--- config.mk ---
export PLATFORM = asap7
export DESIGN_NAME = ext_intr_ctrl
export DESIGN_NICKNAME = d
export VERILOG_FILES = /design/src/rtl/ext_intr_ctrl.sv
export SDC_FILE = /design/constraint.sdc
export NUM_CORES = 1
export LEC_CHECK = 0
export BUFFER_PORTS_ARGS = -buffer_cell BUFx4_ASAP7_75t_R
export CORE_UTILIZATION = 45
export CORNER = TC
export CTS_CLUSTER_DIAMETER = 20
export CTS_CLUSTER_SIZE = 40
export DETAILED_ROUTE_END_ITERATION = 6
export GPL_ROUTABILITY_DRIVEN = 0
export PLACE_DENSITY = 0.7
export SYNTH_ARGS = -nofsm -noshare
export SYNTH_HDL_FRONTEND = slang
export SYNTH_SLANG_ARGS = --single-unit
--- constraint.sdc ---
# times in ps, capacitances in fF
create_clock -name clk_i -period 325 [get_ports clk_i]
set_clock_uncertainty 20 [all_clocks]
set_input_delay 32.5 -clock clk_i [delete_from_list [all_inputs] [get_ports clk_i]]
set_output_delay 32.5 -clock clk_i [all_outputs]
set_load 5 [all_outputs]
--- src/rtl/ext_intr_ctrl.sv ---
// External interrupt controller: synchronises peripheral interrupt lines,
// keeps level/edge pending bits, selects one source by fixed priority and
// runs the claim/complete handshake toward the machine-mode CSR block.
//
// state      | meaning
// -----------+---------------------------------------------------------
// ST_IDLE    | nothing presented; waiting for an eligible source
// ST_PENDING | claim_id frozen, m_ext_intr_o asserted, awaiting claim
// ST_SERVICE | source claimed, busy_o asserted, awaiting completion
module ext_intr_ctrl #(
    parameter int NUM_SRC    = 8,
    parameter int CAUSE_BASE = 16
) (
    input  logic               clk_i,
    input  logic               rst_i,
    input  logic [NUM_SRC-1:0] src_i,
    input  logic               cfg_we_i,
    input  logic               cfg_sel_i,
    input  logic [NUM_SRC-1:0] cfg_wdata_i,
    input  logic               int_read_i,
    input  logic               complete_i,
    output logic               m_ext_intr_o,
    output logic [30:0]        mcause_o,
    output logic [4:0]         claim_id_o,
    output logic               busy_o,
    output logic [NUM_SRC-1:0] pending_o
);

    typedef enum logic [1:0] {
        ST_IDLE    = 2'd0,
        ST_PENDING = 2'd1,
        ST_SERVICE = 2'd2
    } state_t;

    state_t state_q, state_n;

    logic [NUM_SRC-1:0] s1_q, s2_q, s2_d_q;
    logic [NUM_SRC-1:0] enable_q, edge_q;
    logic [NUM_SRC-1:0] pending_n;
    logic [NUM_SRC-1:0] eligible;
    logic [NUM_SRC-1:0] claim_mask;
    logic [NUM_SRC-1:0] rise;
    logic [NUM_SRC-1:0] claim_clr;
    logic [NUM_SRC-1:0] mode_chg;
    logic [4:0]         winner;
    logic [4:0]         claim_n;
    logic               en_drop;
    logic               m_ext_n;
    logic               busy_n;
    logic [30:0]        mcause_n;

    assign eligible   = pending_o & enable_q;
    assign claim_mask = NUM_SRC'(1) << claim_id_o;
    assign rise       = s2_q & ~s2_d_q;

    // Two-flop synchroniser plus a delayed copy for rising-edge detection
    always_ff @(posedge clk_i) begin
        if (rst_i) begin
            s1_q   <= '0;
            s2_q   <= '0;
            s2_d_q <= '0;
        end else begin
            s1_q   <= src_i;
            s2_q   <= s1_q;
            s2_d_q <= s2_q;
        end
    end

    // Configuration registers: sel 0 = enable mask, sel 1 = edge-mode mask
    always_ff @(posedge clk_i) begin
        if (rst_i) begin
            enable_q <= '0;
            edge_q   <= '0;
        end else if (cfg_we_i) begin
            if (cfg_sel_i) edge_q   <= cfg_wdata_i;
            else           enable_q <= cfg_wdata_i;
        end
    end

    // Next pending vector; a new edge wins over a simultaneous claim
    always_comb begin
        claim_clr = '0;
        mode_chg  = '0;
        if (state_q == ST_PENDING && int_read_i) claim_clr = claim_mask;
        if (cfg_we_i && cfg_sel_i)               mode_chg  = edge_q ^ cfg_wdata_i;
        pending_n = (edge_q & ((pending_o & ~claim_clr) | rise)) | (~edge_q & s2_q);
        pending_n = pending_n & ~mode_chg;
    end

    // Pending register
    always_ff @(posedge clk_i) begin
        if (rst_i) pending_o <= '0;
        else       pending_o <= pending_n;
    end

    // Fixed priority: lowest eligible index wins
    always_comb begin
        winner = '0;
        for (int k = NUM_SRC - 1; k >= 0; k--) begin
            if (eligible[k]) winner = 5'(k);
        end
    end

    // Next state, latched claim id and registered output values
    always_comb begin
        state_n = state_q;
        claim_n = claim_id_o;
        en_drop = cfg_we_i && !cfg_sel_i && ((cfg_wdata_i & claim_mask) == '0);
        case (state_q)
            ST_IDLE: begin
                if (eligible != '0) begin
                    claim_n = winner;
                    state_n = ST_PENDING;
                end
            end
            ST_PENDING: begin
                if (int_read_i)
                    state_n = ST_SERVICE;
                else if (en_drop || ((eligible & claim_mask) == '0))
                    state_n = ST_IDLE;
            end
            ST_SERVICE: begin
                if (complete_i) state_n = ST_IDLE;
            end
            default: state_n = ST_IDLE;
        endcase
        m_ext_n  = (state_n == ST_PENDING);
        busy_n   = (state_n == ST_SERVICE);
        mcause_n = 31'(CAUSE_BASE) + 31'(claim_n);
    end

    // State register and registered CSR-facing outputs
    always_ff @(posedge clk_i) begin
        if (rst_i) begin
            state_q      <= ST_IDLE;
            claim_id_o   <= '0;
            m_ext_intr_o <= 1'b0;
            busy_o       <= 1'b0;
            mcause_o     <= 31'(CAUSE_BASE);
        end else begin
            state_q      <= state_n;
            claim_id_o   <= claim_n;
            m_ext_intr_o <= m_ext_n;
            busy_o       <= busy_n;
            mcause_o     <= mcause_n;
        end
    end

endmodule

==> key figures, run 1 <==
Timing
  • Highest clock rate: 3690 MHz
  • Relative slew slack: 75.9%
  • Crit path time final: 271 ps
  • Hold Violations, Final: 0
  • Setup ws final: approximately 54 ps
  • Final worst-path cycle share: 83.3%
  • Worst Tran Pin Value: roughly 77 ps
  • Pins Over Slew Limit: 0
  • RSZ-0062 raised after global routing: no
  • Setup_tns: 0 ps
  • Setup violations, final: 0

Floorplanning
  • Die Area: 123 um2
  • Core Region: around 81 um2
  • Row cnt: 33
  • Die X: 11.1 um
  • Initial core utilization: a little under half
  • I/O pin total: 68
  • Die Ht: approximately 11 um

Worst setup path
  • Register-to-Register Setup Slack: 54 ps
  • RR Startpoint: claim_id_o[0]
  • Largest fanout of any net on the critical path: 9
  • Req. time, crit path: approximately 370 ps
  • R2R cell count: 5
  • CP Class: register to register
  • Worst reg2reg endpoint: m_ext_intr_o
  • Startpoint Class: register
  • Critical path endpoint category: register
  • WP data arrival: 314 ps

Clock tree
  • Postcts setup bufs: 0
  • CTS Sinks: between 50 and 60
  • CTS Buffer Depth: 2
  • Worst-Skew Late Latency: 59 ps
  • CTS Hold Bufs: 28
  • Root buffer cell: BUFx2
  • CTS H-tree depth: 2
  • CTS tree: done
  • CTS Buf Count: 5
  • Post-CTS sizing: 0
  • Clock-pin slew on the worst setup and hold paths: 47 ps

Logic synthesis
  • YS warnings: 1
  • Simple-gate share of the synthesized area: 24.7%
  • Seq/Total Area, Yosys: 43.0%
  • XOR/XNOR Fraction of Synth Area: 0%
  • Adder-cell area share of the yosys netlist: 0%
  • Ys flop type: DFFHQNx1
  • Distinct cells, synth: 27
  • Synth Area per Inst: 0.127 um2
  • Asr flop ratio synth: 0%
  • Area of the mapped netlist: 37.3 um2
  • Mapped Cells: roughly 290
  • Largest family of logic cells by synthesized area: simple AND/OR/NAND/NOR gates
  • Synthesized flop and latch total: 55
  • Compound-Gate Fraction of Synth Area: 20.5%

Finish
  • Ant diodes: 0
  • Synthesis-to-finish area growth: 18.8%
  • Layout Nets: 378
  • Final core occ: between 50% and 60%
  • # fillers: 445
  • Share of layout cells above drive strength 1: 34.5%

Global route
  • Number of global-route vias before repair: 2486
  • Largest net degree at the start of global routing: 27
  • First-pass GRT wire length: 1100 um
  • Total track usage: 6.82%
  • Gr ovfl total: 0

Power
  • P per Cell Area: between 8000 and 9000 nW/um2
  • Total Power: 367 uW
  • Worst vdd ir: ~2.3 mV
  • Leakage: just under 0.04 uW

Routing
  • Drt first-iter violations: 70
  • Final wirelength: 692 um
  • Final ANT Viol Nets: 0
  • Via count normalized by instance count: roughly 6.3
  • Drt first pass iters: 4
  • Vias: between 2000 and 3000
  • DR DRC count: 0
  • Avg WL per Cell: 1.64 um

Worst hold path
  • WHS Path Cells: 3
  • Min-delay src: rst_i
  • Hold WC Path Type: input pin to register
  • Hold endpoint: s2_d_q[6]

Placement
  • DP Worst Slack: around 56 ps
  • Detailed Place HPWL: 523 um
  • PortBufs: 40

Run status
  • Status: finished, final reports clean

Flow run
  • Max_cap viols: 0
[worst max path at each step]
stage | from | to | slack, ps | depth (start not counted)
final | claim_id_o[0] | m_ext_intr_o | 54 | 5
after global placement | claim_id_o[0] | m_ext_intr_o | 60 | 5
after CTS | claim_id_o[0] | claim_id_o[0] | 55 | 2
after floorplan | claim_id_o[4] | m_ext_intr_o | 75 | 5
after detailed placement | claim_id_o[0] | m_ext_intr_o | 56 | 5
after global routing | claim_id_o[0] | claim_id_o[0] | 46 | 2
[cell usage in the layout, fill, tap and decap left out, drive strengths merged]
cell type and n:
AO32 3, OA222 1, NAND2 21, OR4 6, NOR2 33, OA22 1, OA211 18, AOI21 6
AND4 7, OAI22 1, OR2 1, AO221 8, AND3 12, AND2 16, BUF 79, OR3 5
AND5 1, OA21 4, AO21 16, TIELO 27, OAI21 9, INV 27, DFFHQN 55
[worst max-delay path, stage by stage, from the launching register on]
cell	delay [ps]
DFFHQNx1	90
NOR2x1	39
AND3x1	28
AO32x1	30
OR4x1	37
AO32x1	32
[registers in the layout, summed over array words and instances, names as in the netlist]
signal / count
edge_q: 8
claim_id_o: 4
s2_q: 8
s1_q: 8
m_ext_intr_o: 1
enable_q: 8
s2_d_q: 8
mcause_o: 1
busy_o: 1
pending_o: 8
[power breakdown]
part           leakage, uW  switching (uW)  internal (uW)
Combinational       0.0262            32.1           25.6
Clock             0.000784            59.2           34.6
Sequential          0.0123            8.32            207
Total               0.0393            99.6            267
[metrics by stage]
step	std cells	hold slack (ps)	cell area (um2)
finish	423	1.91	44.3
global route	423	2.38	44.3
CTS	423	2.18	44.3
detailed placement	387	29.3	41.6
global placement	387	29.0	41.6
floorplan	319	18.5	38.4
[synth_stat cells, drive strengths merged (5+ instances only)]
library cell	n	area share, %
INV	27	3.3
OA211	18	5.6
NOR2	33	7.7
AND4	7	1.9
AO21	16	3.8
AND3	12	2.8
AND2	16	3.9
NAND2	21	4.9
AOI21	6	1.9
OR4	6	1.6
OAI21	9	2.8
BUF	41	8.4
AO221	8	3.1
OR3	5	1.2
DFFHQN	55	43
[per-layer routing]
layer / vias to the layer above / track usage, % / wire length [um]
M1: 1066 / - / -
M4: 46 / 2.76 / 74
M3: 169 / 13.4 / 326
M6: 0 / 0 / 0
M2: 1364 / 14.9 / 259
M7: - / 0 / 0
M5: 0 / 2.29 / 32
[logic make-up after synthesis]
group,count (synthesis)
flops,55
compound gates,67
simple gates,102
other cells,1
buf+inv,68
[final cells by class]
class / count / area (um2) / share of cell area, %
Tie cell: 27 / 1.18 / 2.66
Tap cell: 66 / 1.92 / 4.34
Clock buffer: 8 / 0.714 / 1.61
Timing Repair Buffer: 71 / 6.39 / 14.4
Multi-Input combinational cell: 169 / 16.8 / 38.0
Sequential cell: 55 / 16.0 / 36.2
Inverter: 27 / 1.24 / 2.80
(Power assumes the default switching activity.)
==> run 2, diff against run 1 <==
--- a/config.mk
+++ b/config.mk
@@ -12,7 +12,7 @@
 export CTS_CLUSTER_SIZE = 40
 export DETAILED_ROUTE_END_ITERATION = 6
 export GPL_ROUTABILITY_DRIVEN = 0
-export PLACE_DENSITY = 0.7
+export PLACE_DENSITY = 0.72
 export SYNTH_ARGS = -nofsm -noshare
 export SYNTH_HDL_FRONTEND = slang
 export SYNTH_SLANG_ARGS = --single-unit
==> constraint.sdc (replaced) <==
# times in ps, capacitances in fF
create_clock -name clk_i -period 220 [get_ports clk_i]
set_clock_uncertainty 20 [all_clocks]
set_input_delay 22 -clock clk_i [delete_from_list [all_inputs] [get_ports clk_i]]
set_output_delay 22 -clock clk_i [all_outputs]
set_load 5 [all_outputs]
==> key figures, run 2 (same netlist as run 1, synthesis figures left out) <==
Flow run
  • Max_cap viols: 0 (unchanged)

Floorplanning
  • I/O pin total: 68 (unchanged)
  • Row cnt: 33 (unchanged)
  • Die X: 11.1 um (unchanged)
  • Core Region: 80.8 um2 (unchanged)
  • Die Ht: 11.1 um (unchanged)
  • Initial core utilization: 46.1% (unchanged)
  • Die Area: 123 um2 (unchanged)

Placement
  • Detailed Place HPWL: 565 um (+8.0%)
  • Cells after DPL: 422 (+9.0%)
  • DP Worst Slack: -28.0 ps (-83.5 ps)
  • PortBufs: 40 (unchanged)

Routing
  • Vias: 3053 (+15%)
  • DR DRC count: 0 (unchanged)
  • Drt first pass iters: 4 (unchanged)
  • Final wirelength: 815 um (+18%)
  • Drt first-iter violations: 53 (-24%)
  • Avg WL per Cell: 1.66 um (+1.3%)
  • Via count normalized by instance count: 6.21 (-0.76%)
  • Final ANT Viol Nets: 0 (unchanged)

Timing
  • Relative slew slack: 84.0% (+8.1 points)
  • Crit path time final: 248 ps (-22.6 ps)
  • Highest clock rate: 4030 MHz (+9.1%)
  • Final worst-path cycle share: 113% (+29 points)
  • Hold Violations, Final: 0 (unchanged)
  • Hold WS: 3.47 ps (+1.56 ps)
  • Pins Over Slew Limit: 0 (unchanged)
  • RSZ-0062 raised after global routing: yes
  • Setup violations, final: 22 (+22)
  • Setup ws final: -28.2 ps (-82.4 ps)
  • Worst Tran Pin Value: 51.2 ps (-26.0 ps)

Worst setup path
  • Startpoint Class: register
  • RR Startpoint: claim_id_o[0]
  • Worst reg2reg endpoint: m_ext_intr_o
  • WP data arrival: 294 ps (-19 ps)
  • Critical path endpoint category: register
  • Largest fanout of any net on the critical path: 4 (-5)
  • CP Class: register to register
  • Req. time, crit path: 266 ps (-102 ps)
  • Register-to-Register Setup Slack: -28 ps (-82 ps)
  • R2R cell count: 6 (+1)

Finish
  • Layout Nets: 448 (+19%)
  • Multi-input gate area: 17.1 um2 (+1.5%)
  • Most common cell after layout, fill and taps aside: DFFHQNx1
  • Final core occ: 64.3% (+9.4 points)
  • Share of layout cells above drive strength 1: 48.1% (+14 points)
  • Reg area: 16.1 um2 (about the same)
  • # fillers: 436 (-2.0%)
  • Ant diodes: 0 (unchanged)
  • Most frequent cells in the layout: 54 x DFFHQNx1, 53 x BUFx2, 45 x BUFx3
  • Synthesis-to-finish area growth: 39.3%
  • Layout Cells excl Fill: 492 (+16%)

Clock tree
  • Worst-Skew Late Latency: 60 ps (about the same)
  • CTS tree: done
  • CTS Buffer Depth: 2 (unchanged)
  • CTS Sinks: 55 (unchanged)
  • CTS Buf Count: 5 (unchanged)
  • Clock-pin slew on the worst setup and hold paths: 48 ps (about the same)
  • Root buffer cell: BUFx2
  • CTS H-tree depth: 2 (unchanged)

Global route
  • First-pass GRT wire length: 1340 um (+21%)
  • Gr ovfl total: 0 (unchanged)
  • Largest net degree at the start of global routing: 20 (-26%)
  • Number of global-route vias before repair: 3048 (+23%)
  • Total track usage: 8.32% (+1.5 points)

Worst hold path
  • Hold endpoint: m_ext_intr_o
  • Hold WC Path Type: input pin to register
  • Min-delay src: int_read_i
  • WHS Path Cells: 5 (+2)

Power
  • Worst vdd ir: 3.51 mV (+54%)
  • P per Cell Area: 11300 nW/um2 (+36%)
  • Total Power: 585 uW (+60%)
  • Leakage: 0.0558 uW (+42%)

Run status
  • Failing checks: negative setup slack
  • Status: finished with violations
## run 2: cell types whose count changed in the layout (fill, tap and decap cells not counted), moves of 9 or more
cell    previous run  this run
BUFx3              3        45
BUFx6f             0        23
BUFx4             40        22
INVx1             24        13
BUFx2             35        53
INVx2              2        11
## run 2: worst max-delay path, cell delays in order (launching register included)
cell and delay (ps):
DFFHQNx1 78, INVx2 18, BUFx6f 22, AND3x1 15
OA211x2 31, OR4x1 39, AO32x1 32
## run 2: per-layer routing
metal | up-vias | wire length, um | GRT usage (%)
M1 | 1205 | - | -
M2 | 1552 | 279 | 16.8
M3 | 224 | 386 | 17.0
M4 | 72 | 89 | 2.79
M5 | 0 | 60 | 4.06
M6 | 0 | 0 | 0
M7 | - | 0 | 0
## run 2: cell type report
cell class | count | share of cell area, %
multi-input combinational | 169 | 32.9
inverter | 27 | 2.78
timing repair buffer | 141 | 25.8
tie | 27 | 2.27
sequential | 55 | 30.9
clock buffer | 6 | 1.54
clock inverter | 1 | 0.140
tap | 66 | 3.70
## run 2: timing repair
item                       CTS  global route
pin swaps                   21             1
hold buffers                48             0
setup buffers               14             2
gates resized for setup     53             4
setup endpoints to repair   31            31
hold endpoints to repair    42             0
## run 2: per-stage QoR
stage | TNS (ps) | instance area [um2]
3_3_place_gp | -124 | 44.8
2_1_floorplan | -94.2 | 38.5
4_1_cts | -274 | 51.7
6_report | -300 | 51.9
3_5_place_dp | -145 | 44.8
5_1_grt | -452 | 51.9
## run 2: power by group
part | switching, uW | leakage, uW | total, uW | internal, uW
combinational | 54.2 | 0.0424 | 107 | 52.3
sequential | 10.8 | 0.0123 | 316 | 306
clock | 92.0 | 0.00113 | 162 | 70.4
## run 2: worst max-delay path by stage
| stage | depth (start not counted) | from | to | slack, ps |
|---|---|---|---|---|
| finish | 6 | claim_id_o[0] | m_ext_intr_o | -28 |
| global route | 6 | claim_id_o[1] | m_ext_intr_o | -33 |
| CTS | 6 | claim_id_o[1] | m_ext_intr_o | -27 |
| detailed placement | 5 | claim_id_o[1] | m_ext_intr_o | -28 |
| global placement | 5 | claim_id_o[1] | m_ext_intr_o | -26 |
| floorplan | 5 | pending_o[2] | claim_id_o[0] | -26 |
